## src/rtl/spi_burst_command_handler_if.sv

```systemverilog
`default_nettype none
// ============================================================================
// Module   : spi_burst_command_handler_if
// Purpose  : Command-side and byte-shifter-side signals of the burst handler.
// Revision : 1.0 - initial release
// ============================================================================
interface spi_burst_command_handler_if #(
    parameter int PACKAGE_SIZE = 8,
    parameter int MAX_BURST    = 8,
    parameter int NUM_CS       = 2
);
    localparam int CS_W  = (NUM_CS > 1) ? $clog2(NUM_CS) : 1;
    localparam int LEN_W = $clog2(MAX_BURST + 1);

    logic                              cmd_valid;
    logic                              cmd_ready;
    logic                              cmd_rw;
    logic [CS_W-1:0]                   cmd_cs;
    logic [PACKAGE_SIZE-2:0]           cmd_addr;
    logic [LEN_W-1:0]                  cmd_len;
    logic [MAX_BURST*PACKAGE_SIZE-1:0] wr_data;
    logic [MAX_BURST*PACKAGE_SIZE-1:0] rd_data;
    logic                              rd_valid;
    logic                              error;
    logic                              busy;
    logic [NUM_CS-1:0]                 csb;
    logic                              spi_send;
    logic [PACKAGE_SIZE-1:0]           spi_tx;
    logic                              spi_busy;
    logic                              spi_done;
    logic [PACKAGE_SIZE-1:0]           spi_rx;

    modport slave (
        input  cmd_valid, cmd_rw, cmd_cs, cmd_addr, cmd_len, wr_data,
        input  spi_busy, spi_done, spi_rx,
        output cmd_ready, rd_data, rd_valid, error, busy, csb, spi_send, spi_tx
    );

    modport master (
        output cmd_valid, cmd_rw, cmd_cs, cmd_addr, cmd_len, wr_data,
        output spi_busy, spi_done, spi_rx,
        input  cmd_ready, rd_data, rd_valid, error, busy, csb, spi_send, spi_tx
    );
endinterface
`default_nettype wire

```

## src/rtl/spi_burst_command_handler.sv

```systemverilog
`default_nettype none
// ============================================================================
// Module   : spi_burst_command_handler
// Purpose  : Multi-byte SPI register burst sequencer driving a byte shifter.
// Revision : 1.0 - initial release
// ============================================================================
module spi_burst_command_handler #(
    parameter int PACKAGE_SIZE = 8,
    parameter int MAX_BURST    = 8,
    parameter int NUM_CS       = 2,
    parameter int CS_GUARD     = 2
) (
    input  wire logic                  clk,
    input  wire logic                  rstb,
    spi_burst_command_handler_if.slave bus
);
    localparam int CS_W   = (NUM_CS > 1) ? $clog2(NUM_CS) : 1;
    localparam int LEN_W  = $clog2(MAX_BURST + 1);
    localparam int ADDR_W = PACKAGE_SIZE - 1;
    localparam int GD_W   = $clog2(CS_GUARD + 1);
    localparam int DATA_W = MAX_BURST * PACKAGE_SIZE;

    localparam logic [2:0] c_st_idle  = 3'd0;
    localparam logic [2:0] c_st_setup = 3'd1;
    localparam logic [2:0] c_st_addr  = 3'd2;
    localparam logic [2:0] c_st_data  = 3'd3;
    localparam logic [2:0] c_st_hold  = 3'd4;
    localparam logic [2:0] c_st_done  = 3'd5;

    localparam logic [GD_W-1:0] c_guard_last = GD_W'(CS_GUARD - 1);

    logic [2:0]              r_state;
    logic [2:0]              w_next;
    logic                    r_rw;
    logic [CS_W-1:0]         r_cs;
    logic [ADDR_W-1:0]       r_addr;
    logic [LEN_W-1:0]        r_len;
    logic [LEN_W-1:0]        r_idx;
    logic [DATA_W-1:0]       r_wr_data;
    logic [DATA_W-1:0]       r_rd_data;
    logic [GD_W-1:0]         r_gcnt;
    logic                    r_pending;
    logic                    r_send;
    logic                    r_error;
    logic [PACKAGE_SIZE-1:0] r_tx;

    logic                    w_accept;
    logic                    w_cmd_ok;
    logic                    w_in_byte;
    logic                    w_issue;
    logic                    w_byte_done;
    logic                    w_last;
    logic                    w_guard_end;
    logic [NUM_CS-1:0]       w_csb;
    logic                    w_ready;
    logic                    w_busy;
    logic                    w_rd_valid;

    assign w_accept    = bus.cmd_valid && (r_state == c_st_idle);
    assign w_cmd_ok    = (int'(bus.cmd_len) != 0) && (int'(bus.cmd_len) <= MAX_BURST)
                         && (int'(bus.cmd_cs) < NUM_CS);
    assign w_in_byte   = (r_state == c_st_addr) || (r_state == c_st_data);
    // r_pending guarantees exactly one spi_done is consumed per spi_send
    assign w_issue     = w_in_byte && !r_pending && !bus.spi_busy;
    assign w_byte_done = w_in_byte && r_pending && bus.spi_done;
    assign w_last      = (r_idx + LEN_W'(1)) == r_len;
    assign w_guard_end = (r_gcnt == c_guard_last);

    always_ff @(posedge clk or negedge rstb) begin
        if (!rstb) begin
            r_state <= c_st_idle;
        end else begin
            r_state <= w_next;
        end
    end

    always_comb begin
        w_next = r_state;
        case (r_state)
            c_st_idle:  if (w_accept && w_cmd_ok) w_next = c_st_setup;
            c_st_setup: if (w_guard_end) w_next = c_st_addr;
            c_st_addr:  if (w_byte_done) w_next = c_st_data;
            c_st_data: begin
                if (w_byte_done) begin
                    if (w_last) begin
                        w_next = c_st_hold;
                    end else if (!r_rw) begin
                        w_next = c_st_addr;
                    end
                end
            end
            c_st_hold:  if (w_guard_end) w_next = c_st_done;
            c_st_done:  w_next = c_st_idle;
            default:    w_next = c_st_idle;
        endcase
    end

    always_comb begin
        w_csb      = '1;
        w_ready    = 1'b0;
        w_busy     = 1'b1;
        w_rd_valid = 1'b0;
        case (r_state)
            c_st_idle: begin
                w_ready = 1'b1;
                w_busy  = 1'b0;
            end
            c_st_setup, c_st_addr, c_st_data, c_st_hold: w_csb[r_cs] = 1'b0;
            c_st_done: w_rd_valid = 1'b1;
            default: ;
        endcase
    end

    always_ff @(posedge clk or negedge rstb) begin
        if (!rstb) begin
            r_rw      <= 1'b0;
            r_cs      <= '0;
            r_addr    <= '0;
            r_len     <= '0;
            r_idx     <= '0;
            r_wr_data <= '0;
            r_rd_data <= '0;
            r_gcnt    <= '0;
            r_pending <= 1'b0;
            r_send    <= 1'b0;
            r_error   <= 1'b0;
            r_tx      <= '0;
        end else begin
            r_send  <= 1'b0;
            r_error <= 1'b0;

            if (w_accept) begin
                if (w_cmd_ok) begin
                    r_rw      <= bus.cmd_rw;
                    r_cs      <= bus.cmd_cs;
                    r_addr    <= bus.cmd_addr;
                    r_len     <= bus.cmd_len;
                    r_wr_data <= bus.wr_data;
                    r_idx     <= '0;
                    if (bus.cmd_rw) begin
                        r_rd_data <= '0;
                    end
                end else begin
                    r_error <= 1'b1;
                end
            end

            if (((r_state == c_st_setup) || (r_state == c_st_hold)) && !w_guard_end) begin
                r_gcnt <= r_gcnt + GD_W'(1);
            end else begin
                r_gcnt <= '0;
            end

            if (w_issue) begin
                r_send    <= 1'b1;
                r_pending <= 1'b1;
                if (r_state == c_st_addr) begin
                    r_tx <= {r_rw, r_addr};
                end else if (r_rw) begin
                    r_tx <= '0;
                end else begin
                    r_tx <= r_wr_data[r_idx*PACKAGE_SIZE +: PACKAGE_SIZE];
                end
            end

            if (w_byte_done) begin
                r_pending <= 1'b0;
                if (r_state == c_st_data) begin
                    if (r_rw) begin
                        r_rd_data[r_idx*PACKAGE_SIZE +: PACKAGE_SIZE] <= bus.spi_rx;
                    end
                    // Writes re-address every byte; the address wraps naturally
                    if (!w_last) begin
                        r_idx <= r_idx + LEN_W'(1);
                        if (!r_rw) begin
                            r_addr <= r_addr + ADDR_W'(1);
                        end
                    end
                end
            end
        end
    end

    assign bus.cmd_ready = w_ready;
    assign bus.busy      = w_busy;
    assign bus.rd_valid  = w_rd_valid;
    assign bus.csb       = w_csb;
    assign bus.error     = r_error;
    assign bus.spi_send  = r_send;
    assign bus.spi_tx    = r_tx;
    assign bus.rd_data   = r_rd_data;
endmodule
`default_nettype wire

```

## src/flat_wrapper.sv

```systemverilog
// flat-port wrapper written by rule: the top's interface ports become plain ports
module spi_burst_command_handler_flat 
#(
    parameter int PACKAGE_SIZE = 8,
    parameter int MAX_BURST    = 8,
    parameter int NUM_CS       = 2,
    parameter int CS_GUARD     = 2
)
  (clk, rstb, bus_cmd_valid, bus_cmd_rw, bus_cmd_cs, bus_cmd_addr, bus_cmd_len, bus_wr_data, bus_spi_busy, bus_spi_done, bus_spi_rx, bus_cmd_ready, bus_rd_data, bus_rd_valid, bus_error, bus_busy, bus_csb, bus_spi_send, bus_spi_tx);
  spi_burst_command_handler_if #(.PACKAGE_SIZE(PACKAGE_SIZE), .MAX_BURST(MAX_BURST), .NUM_CS(NUM_CS)) bus_i ();
  input  wire logic clk;
  input  wire logic rstb;
  input wire logic [$bits(bus_i.cmd_valid)-1:0] bus_cmd_valid;
  input wire logic [$bits(bus_i.cmd_rw)-1:0] bus_cmd_rw;
  input wire logic [$bits(bus_i.cmd_cs)-1:0] bus_cmd_cs;
  input wire logic [$bits(bus_i.cmd_addr)-1:0] bus_cmd_addr;
  input wire logic [$bits(bus_i.cmd_len)-1:0] bus_cmd_len;
  input wire logic [$bits(bus_i.wr_data)-1:0] bus_wr_data;
  input wire logic [$bits(bus_i.spi_busy)-1:0] bus_spi_busy;
  input wire logic [$bits(bus_i.spi_done)-1:0] bus_spi_done;
  input wire logic [$bits(bus_i.spi_rx)-1:0] bus_spi_rx;
  output wire logic [$bits(bus_i.cmd_ready)-1:0] bus_cmd_ready;
  output wire logic [$bits(bus_i.rd_data)-1:0] bus_rd_data;
  output wire logic [$bits(bus_i.rd_valid)-1:0] bus_rd_valid;
  output wire logic [$bits(bus_i.error)-1:0] bus_error;
  output wire logic [$bits(bus_i.busy)-1:0] bus_busy;
  output wire logic [$bits(bus_i.csb)-1:0] bus_csb;
  output wire logic [$bits(bus_i.spi_send)-1:0] bus_spi_send;
  output wire logic [$bits(bus_i.spi_tx)-1:0] bus_spi_tx;
  assign bus_i.cmd_valid = bus_cmd_valid;
  assign bus_i.cmd_rw = bus_cmd_rw;
  assign bus_i.cmd_cs = bus_cmd_cs;
  assign bus_i.cmd_addr = bus_cmd_addr;
  assign bus_i.cmd_len = bus_cmd_len;
  assign bus_i.wr_data = bus_wr_data;
  assign bus_i.spi_busy = bus_spi_busy;
  assign bus_i.spi_done = bus_spi_done;
  assign bus_i.spi_rx = bus_spi_rx;
  assign bus_cmd_ready = bus_i.cmd_ready;
  assign bus_rd_data = bus_i.rd_data;
  assign bus_rd_valid = bus_i.rd_valid;
  assign bus_error = bus_i.error;
  assign bus_busy = bus_i.busy;
  assign bus_csb = bus_i.csb;
  assign bus_spi_send = bus_i.spi_send;
  assign bus_spi_tx = bus_i.spi_tx;
  spi_burst_command_handler #(.PACKAGE_SIZE(PACKAGE_SIZE), .MAX_BURST(MAX_BURST), .NUM_CS(NUM_CS), .CS_GUARD(CS_GUARD)) u_core (.clk(clk), .rstb(rstb), .bus(bus_i));
endmodule
```

## config.mk

```make
export PLATFORM = ihp-sg13g2
export DESIGN_NAME = spi_burst_command_handler_flat
export DESIGN_NICKNAME = d
export VERILOG_FILES = /design/src/rtl/spi_burst_command_handler_if.sv /design/src/rtl/spi_burst_command_handler.sv /design/src/flat_wrapper.sv
export SDC_FILE = /design/constraint.sdc
export NUM_CORES = 1
export LEC_CHECK = 0
export ABC_CLOCK_PERIOD_IN_PS = 1800
export BUFFER_PORTS_ARGS = -buffer_cell sg13g2_buf_2
export CELL_PAD_IN_SITES_DETAIL_PLACEMENT = 0
export CELL_PAD_IN_SITES_GLOBAL_PLACEMENT = 1
export CORE_MARGIN = 20
export CORE_UTILIZATION = 45
export DETAILED_ROUTE_END_ITERATION = 12
export HOLD_SLACK_MARGIN = 0.15
export PLACE_DENSITY_LB_ADDON = 0.1
export SYNTH_ARGS = -nofsm -noshare
export SYNTH_HDL_FRONTEND = slang
export SYNTH_SLANG_ARGS = --single-unit
```

## constraint.sdc

```tcl
create_clock -name clk -period 1.8 [get_ports clk]
set_input_delay 0.09 -clock clk [delete_from_list [all_inputs] [get_ports clk]]
set_output_delay 0.09 -clock clk [all_outputs]
set_load 0.005 [all_outputs]
```

==> flow_summary.ini, run 1 <==
[clock_network]
cts.clk_slew.worst_paths_ns = 0.03
htreeDepth = 5
ctsHoldBuffers = 90
cts_tree = built
clock_latency_ns = 0.37
cts.path.max_buffers = 3
postCtsResizedCells = 0
cts_setup_buffers = 0
cts-root-buf = buf_8
cts_made_buffers = 49
clock-sinks = 161

[grt]
grt_pass1_vias = 6903
use_metal4 = 0
grt_overflow = 0
grt_max_degree = 17
grtUsageTotal = 0.0940
antenna_found_initial = 0
metal2_usage = 0.233
grtUsagemetal3 = 0.152
grt_busiest_layer = Metal2
grt_pass1_wl_um = 48900

[detailed_routing]
drtPass1Iterations = 4
initialDrtViolationCount = 252
remaining_drc_errors = 0
wire_per_inst_um = 30.2
via_per_inst = 5.94
ant_nets = 0
via_count = 6327
drt-total-wl_um = 32200

[place]
gp_congestion = 0.560
portBuffers = 168
placed_area_um2 = 15400
hpwl_um = 24700

[power_and_ir_drop]
p_total_w = 0.0139
switching_share = 0.226
internal-power_w = 0.0108
power_frac_comb = 0.210
switching_power_w = 0.00315
seq_power_share = 0.517
power_frac_clock = 0.273
power.density_nw_per_um2 = 760
p_leak_nw = 856
max-vdd-ir-drop_mv = 11.0

[sta]
fin_setup_tns_ns = 0
finClkSkew_ns = 0.0110
worstMarginPinSlew_ns = 0.307
rsz0062_at_grt = false
drv_fanout = 1
fmax_mhz = 624
finalSetupViolCount = 0
period_share = 0.890
relSlewSlack = 0.877
min_period_ns = 1.60
hold_viol = 0
drv_slew = 0

[logic_synthesis]
synth_nets = 793
synth-seq-cells = 161
synthesis.area_um2 = 13700
synth_warnings = 1
synthCells = 703
synth_top_area_share = 0.577
synth.distinct_cells = 34
synth_top_area_cell = dfrbpq_1
synth_ff_type = dfrbpq_1
ys_seq_area_frac = 0.577
avgSynthCellArea_um2 = 19.4
yosys-top-cells-area = dfrbpq_1, mux2_1, o21ai_1, nand2_1, nand3_1

[worst_setup_path]
required_ns = 2.04
rrSetupSlack_ns = 0.20
worstSetupStartpointType = register
worst-r2r-cell-count = 8
critPathMaxFanout = 8
arrival_ns = 1.84
cp_common_cell = buf_1
cp.buffers_inverters = 4
timing.rr.end = u_core.bus.spi_tx[3]
cp.depth = 8
cp_top_family = buffers and inverters
critPathKind = register to register
slowest_delay_ns = 0.24
crit_path_end_kind = register
worstPathCellList = buf_1 > buf_1 > buf_1 > buf_1 > o21ai_1 > a221oi_1 > a22oi_1 > a21oi_1
reg2reg_from = u_core.r_idx[1]
slowest_stage = dfrbpq_1

[worst_hold_path]
min_to = u_core.r_gcnt[0]
hold_path_depth = 1
hp-class = register to register
worstHoldStart = u_core.r_gcnt[0]

[floorplan]
ios = 169
num_rows = 45
die_area_um2 = 45900
start_util = 0.463
core_um2 = 29600
n_tap_cell = 0
die_h_um = 214
die_w_um = 214

[outcome]
status = complete, but fails checks
violations = fanout limit

[layout]
n_fill_cell = 1444
drive_above_1_share = 0.223
stdcell_area_um2 = 18300
synthToLayoutAreaGrowth_pct = 34.2
num_antenna_cells = 0
final_net_count = 1157

[run]
maxCapViolCount = 0
## registers in the layout (all words and copies together) (netlist names)
| name | flops |
|---|---|
| u_core.r_state | 3 |
| u_core.r_cs | 1 |
| u_core.bus.error | 1 |
| u_core.r_rw | 1 |
| u_core.bus.rd_data | 64 |
| u_core.r_idx | 4 |
| u_core.r_len | 4 |
| u_core.r_pending | 1 |
| u_core.r_gcnt | 2 |
| u_core.bus.spi_send | 1 |
| u_core.r_wr_data | 64 |
| u_core.bus.spi_tx | 8 |
| u_core.r_addr | 7 |
## metal layers
metal   share of wire  wire [µm]  vias up
Metal1              -          -     3312
Metal2           0.53      17200     2927
Metal3           0.45      14500       88
Metal4          0.015        492        0
Metal5              0          0        -
## per-stage QoR
step,hold slack (ns),setup slack [ns],utilization,cells
final,0.263,0.198,0.621,1066
after global routing,0.252,0.0298,0.621,1066
after CTS,0.252,0.185,0.621,1066
after detailed placement,0.260,0.202,0.520,926
after global placement,0.263,0.248,0.520,926
after floorplan,0.179,0.476,-,703
## worst reg2reg max path: stages (launching register included)
cell      delay (ns)
dfrbpq_1        0.24
buf_1           0.17
buf_1           0.16
buf_1           0.21
buf_1           0.20
o21ai_1         0.12
a221oi_1        0.19
a22oi_1         0.10
a21oi_1         0.08
## cells in the mapped netlist, types with 9 or more instances
cell type,instances
nor2_1,18
a21oi_1,24
dfrbpq_1,161
buf_4,11
nand2b_1,29
mux2_1,79
nand3_1,49
buf_2,18
a22oi_1,13
buf_1,13
inv_1,16
a221oi_1,9
o21ai_1,105
nand2_1,91
## layout make-up
| cell class | instances | area, µm² | share of cell area |
|---|---|---|---|
| clock inverters | 1 | 5.44 | 0.000297 |
| flip-flops and latches | 161 | 7890 | 0.430 |
| multi-input cells | 476 | 5070 | 0.276 |
| repair buffers | 363 | 3790 | 0.207 |
| clock buffers | 49 | 1500 | 0.0820 |
| inverters | 16 | 87.1 | 0.00475 |
## worst max-delay path by stage
stage                       from                     end
5_1_grt          u_core.r_idx[1]    u_core.bus.spi_tx[1]
3_3_place_gp     u_core.r_idx[1]    u_core.bus.spi_tx[4]
2_1_floorplan  u_core.r_state[2]  u_core.bus.rd_data[55]
3_5_place_dp     u_core.r_idx[1]    u_core.bus.spi_tx[4]
6_report         u_core.r_idx[1]    u_core.bus.spi_tx[3]
4_1_cts          u_core.r_idx[1]    u_core.bus.spi_tx[3]
## placed cells by master, fill, tap and decap left out, types with 16 or more instances in the layout
| cell | n |
|---|---|
| buf_2 | 172 |
| mux2_1 | 79 |
| inv_1 | 17 |
| nand2b_1 | 29 |
| nor2_1 | 18 |
| dfrbpq_1 | 161 |
| a21oi_1 | 24 |
| o21ai_1 | 105 |
| dlygate4sd3_1 | 90 |
| nand3_1 | 49 |
| nand2_1 | 91 |
| buf_1 | 97 |
| buf_16 | 16 |
| buf_8 | 33 |
## cells by family after synthesis
family,synth area share
buffers and inverters,0.0523
muxes,0.105
DFF,0.577
and+or+nand+nor,0.148
AOI/OAI and AO/OA,0.110
xor gates and xnor gates,0.00743
## power groups by stage
stage	logic (W)	registers (W)	clock network, W
after global routing	0.00326	0.00732	0.00401
after detailed placement	0.00282	0.00725	0
after global placement	0.00278	0.00723	0
after floorplan	0.00188	0.00701	0
final	0.00293	0.00720	0.00381
after CTS	0.00296	0.00722	0.00384
Note: power is estimated with default switching activity, not from simulation.
==> inputs of run 2 (changes only) <==
--- a/config.mk
+++ b/config.mk
@@ -7,3 +7,3 @@
 export LEC_CHECK = 0
-export ABC_CLOCK_PERIOD_IN_PS = 1800
+export ABC_CLOCK_PERIOD_IN_PS = 1300
 export BUFFER_PORTS_ARGS = -buffer_cell sg13g2_buf_2
@@ -12,3 +12,3 @@
 export CORE_MARGIN = 20
-export CORE_UTILIZATION = 45
+export CORE_UTILIZATION = 40
 export DETAILED_ROUTE_END_ITERATION = 12
==> constraint.sdc (replaced) <==
create_clock -name clk -period 1.3 [get_ports clk]
set_input_delay 0.26 -clock clk [delete_from_list [all_inputs] [get_ports clk]]
set_output_delay 0.26 -clock clk [all_outputs]
set_load 0.005 [all_outputs]
==> run 2 against run 1 <==
Against the previous run: the flow finishes with violations (fanout limit, setup timing); sequential share of layout area fell by 2.9 points; highest routed layer is now Metal5; largest cell class unchanged; sequential power up 37%; clock skew up 0.014 ns; clock power up 38%; final cell count is 5.3% higher; die area increased by 10%; maximum frequency rose by 18%; first-iteration DRC count rose by 23%; utilization fell by 3.1 points; sequential cell count did not move.
==> flow_summary.ini, run 2 (same netlist as run 1, synthesis figures left out) <==
[clock_network]
cts.path.max_buffers = 3
clock_latency_ns = 0.38
htreeDepth = 5
cts-root-buf = buf_8
cts.clk_slew.worst_paths_ns = 0.03
cts_made_buffers = 49
cts_tree = built
clock-sinks = 161

[sta]
rsz0062_at_grt = true
holdWs_ns = 0.168
drv_fanout = 1
worstMarginPinSlew_ns = 0.236
fin_setup_tns_ns = -0.761
finalSetupViolCount = 40
relSlewSlack = 0.906
final.setup.worst_slack_ns = -0.0590
drv_slew = 0
fmax_mhz = 736
period_share = 1.05
hold_viol = 0
min_period_ns = 1.36
finClkSkew_ns = 0.0248

[power_and_ir_drop]
max-vdd-ir-drop_mv = 9.74
p_total_w = 0.0199
power.density_nw_per_um2 = 1010
p_leak_nw = 1040

[grt]
grt_pass1_vias = 6784
grtUsageTotal = 0.0835
grt_overflow = 0
grt_max_degree = 17
antenna_found_initial = 0
grt_pass1_wl_um = 48700

[detailed_routing]
drtPass1Iterations = 4
drt-total-wl_um = 32600
wire_per_inst_um = 29.0
via_per_inst = 5.83
initialDrtViolationCount = 311
via_count = 6537
ant_nets = 0
remaining_drc_errors = 0

[floorplan]
die_w_um = 225
ios = 169
die_area_um2 = 50600
start_util = 0.409
num_rows = 48
n_tap_cell = 0
die_h_um = 225
core_um2 = 33400

[place]
gp_congestion = 0.539
hpwl_um = 25100
portBuffers = 168
place_ws_ns = -0.171

[worst_hold_path]
hp-class = primary input to asynchronous set/reset pin

[layout]
final_util = 0.590
final_net_count = 1213
drive_above_1_share = 0.316
num_antenna_cells = 0
most-common-layout-cells = buf_2, dfrbpq_1, o21ai_1, dlygate4sd3_1, buf_1
mostFrequentLayoutCell = buf_2
synthToLayoutAreaGrowth_pct = 44.2
n_fill_cell = 1698

[worst_setup_path]
arrival_ns = 1.60
required_ns = 1.55
critPathKind = register to register
critPathMaxFanout = 8
worstSetupStartpointType = register
crit_path_end_kind = register

[outcome]
status = complete, but fails checks
violations = fanout limit, setup timing

[run]
maxCapViolCount = 0
## run 2: cell types whose count changed in the layout (fill, tap and decap cells not counted), sizes merged
cell	before	now
dlygate4sd3	90	87
buf	322	381
## run 2: worst paths after layout
| kind | startpoint | end | slack [ns] | cells past startpoint |
|---|---|---|---|---|
| min reg2reg | u_core.r_gcnt[0] | u_core.r_gcnt[0] | 0.27 | 1 |
| max reg2reg | u_core.r_state[0] | u_core.bus.rd_data[35] | -0.06 | 8 |
| min in group clk | bus_cmd_len[1] | u_core.r_len[3] | 0.19 | 5 |
| min | rstb | u_core.r_wr_data[16] | 0.17 | 1 |
| max in group asynchronous | rstb | u_core.r_wr_data[27] | 0.61 | 5 |
| max | u_core.r_state[0] | u_core.bus.rd_data[35] | -0.06 | 8 |
## run 2: final cells by class
type / instances / area, µm² / share of cell area
sequential: 161 / 7900 / 0.401
multi-input combinational: 476 / 5190 / 0.263
timing repair buffer: 419 / 5030 / 0.255
clock buffer: 49 / 1500 / 0.0763
inverter: 16 / 94.3 / 0.00479
clock inverter: 1 / 5.44 / 0.000276
## run 2: critical path, cell delays in order, from the launching register on
cell and delay, ns:
dfrbpq_2 0.20, buf_1 0.08, nand3_1 0.12, nor2_2 0.14
nand4_1 0.15, buf_1 0.10, or3_2 0.22, buf_8 0.11
o21ai_1 0.09
## run 2: per-stage QoR
stage / cells / instance area (µm²)
final: 1122 / 19700
after global routing: 1122 / 19700
after CTS: 1098 / 19100
after detailed placement: 957 / 16100
after global placement: 955 / 16100
after floorplan: 703 / 13700
## run 2: per-layer routing
| metal | routed length, µm | track usage |
|---|---|---|
| Metal5 | 13 | 0 |
| Metal4 | 599 | 0 |
| Metal3 | 13800 | 0.130 |
| Metal2 | 18200 | 0.214 |
## run 2: power breakdown
group	switching [W]	internal [W]
clock	0.00160	0.00365
combinational	0.00217	0.00259
sequential	0.000696	0.00920
## run 2: what timing repair did
action,4_1_cts,5_1_grt
setup buffers,5,25
endpoints found under the hold margin,110,1
gates cloned,0,0
pin swaps,6,58
hold buffers,86,1
gates resized for setup,12,76
endpoints found under the setup margin,5,145
==> inputs of run 3 (changes only) <==
- SKIP_CTS_REPAIR_TIMING: not set -> 1
==> run 3 against run 2 <==
Against the previous run: final area increased by 2.2%; routed wire length grew 1.1%; critical path depth decreased by 3; maximum frequency increased by 1.4%; critical path type is now register to output pin; worst setup slack improved by 0.019 ns; highest routed layer is now Metal4; critical endpoint is now bus_csb[0]; the flow still finishes with violations (fanout limit, setup timing); final cell count grew 1.2%; sequential share of layout area fell by 0.87 points.
==> flow_summary.ini, run 3 (same netlist as run 1, synthesis figures left out) <==
[floorplan]
ios = 169
num_rows = 48
die_h_um = 225
die_area_um2 = 50600
start_util = 0.409
die_w_um = 225
core_um2 = 33400
n_tap_cell = 0

[worst_setup_path]
critPathMaxFanout = 5
critPathKind = register to output pin
arrival_ns = 1.08
crit_path_end_kind = output pin
worstSetupStartpointType = register
required_ns = 1.04

[layout]
num_antenna_cells = 0
drive_above_1_share = 0.319
final_net_count = 1226
synthToLayoutAreaGrowth_pct = 47.4
mostFrequentLayoutCell = buf_2
most-common-layout-cells = buf_2, dfrbpq_1, o21ai_1, buf_1, dlygate4sd3_1
final_util = 0.603
n_fill_cell = 1647

[sta]
drv_fanout = 1
worstMarginPinSlew_ns = 0.231
drv_slew = 0
final.setup.worst_slack_ns = -0.0397
period_share = 1.03
fmax_mhz = 746
finalSetupViolCount = 21
hold_viol = 0
relSlewSlack = 0.908
min_period_ns = 1.34
rsz0062_at_grt = true
finClkSkew_ns = 0.0257

[place]
hpwl_um = 25100
portBuffers = 168
gp_congestion = 0.539
place_ws_ns = -0.171

[grt]
antenna_found_initial = 0
grt_overflow = 0
grt_pass1_vias = 6443
grt_max_degree = 17
grt_pass1_wl_um = 46800
grtUsageTotal = 0.0813

[power_and_ir_drop]
max-vdd-ir-drop_mv = 9.79
power.density_nw_per_um2 = 998
p_leak_nw = 1030
p_total_w = 0.0201

[detailed_routing]
wl_metal4_um = 621
wire_per_inst_um = 29.0
drtPass1Iterations = 4
via_per_inst = 5.83
top_layer = Metal4
drt-total-wl_um = 32900
remaining_drc_errors = 0
wl_metal2_um = 18300
via_count = 6612
metal3_length_um = 14000
initialDrtViolationCount = 303
ant_nets = 0

[outcome]
violations = fanout limit, setup timing
status = complete, but fails checks

[clock_network]
cts.clk_slew.worst_paths_ns = 0.03
cts_made_buffers = 49
cts-root-buf = buf_8
cts_tree = built
clock-sinks = 161
cts.path.max_buffers = 3
clock_latency_ns = 0.39
htreeDepth = 5

[run]
maxCapViolCount = 0

[worst_hold_path]
hp-class = primary input to asynchronous set/reset pin
-- run 3: changes by cell type in the layout (fill, tap and decap cells not counted), sizes merged --
cell,change
dlygate4sd3,-2
buf,+15
-- run 3: layout make-up --
type,count,area [µm²],share of cell area
Clock buffer,49,1500,0.0746
Clock inverter,1,5.44,0.000270
Inverter,16,92.5,0.00459
Multi-Input combinational cell,476,5210,0.259
Sequential cell,161,7900,0.392
Timing Repair Buffer,432,5440,0.270
-- run 3: worst paths after layout --
kind / startpoint / to / slack [ns] / cells past startpoint
setup / recovery: u_core.r_state[1] / bus_csb[0] / -0.04 / 5
min in group clk: bus_cmd_len[1] / u_core.r_len[1] / 0.16 / 4
hold / removal: rstb / u_core.r_wr_data[16] / 0.16 / 1
max in group asynchronous: rstb / u_core.r_wr_data[27] / 0.62 / 5
hold reg to reg: u_core.r_gcnt[0] / u_core.r_gcnt[0] / 0.26 / 1
setup reg to reg: u_core.r_state[1] / u_core.bus.rd_data[25] / -0.03 / 12
-- run 3: where the power goes --
group          switching [W]  internal [W]  total [W]
clock network        0.00161       0.00365    0.00526
logic                0.00222       0.00274    0.00496
registers           0.000710       0.00920    0.00991
total                0.00453        0.0156     0.0201
-- run 3: worst max-delay path, cell delays in order, from the launching register on --
cell	delay, ns
dfrbpq_2	0.21
buf_8	0.08
o21ai_1	0.10
nor2b_2	0.14
nand2b_1	0.08
buf_2	0.09
-- run 3: metal layers --
metal	up-vias	track usage
Metal5	-	0
Metal3	104	0.130
Metal4	0	0
Metal2	3050	0.204
Metal1	3458	-
-- run 3: per-stage QoR --
| stage | hold slack, ns | cells | cell area [µm²] | setup TNS (ns) |
|---|---|---|---|---|
| final | 0.155 | 1135 | 20200 | -0.265 |
| after floorplan | 0.239 | 703 | 13700 | 0 |
| after CTS | 0.0507 | 1007 | 17600 | -0.355 |
| after detailed placement | 0.257 | 957 | 16100 | -16.42 |
| after global routing | 0.159 | 1135 | 20200 | -8.10 |
| after global placement | 0.249 | 955 | 16100 | -14.10 |
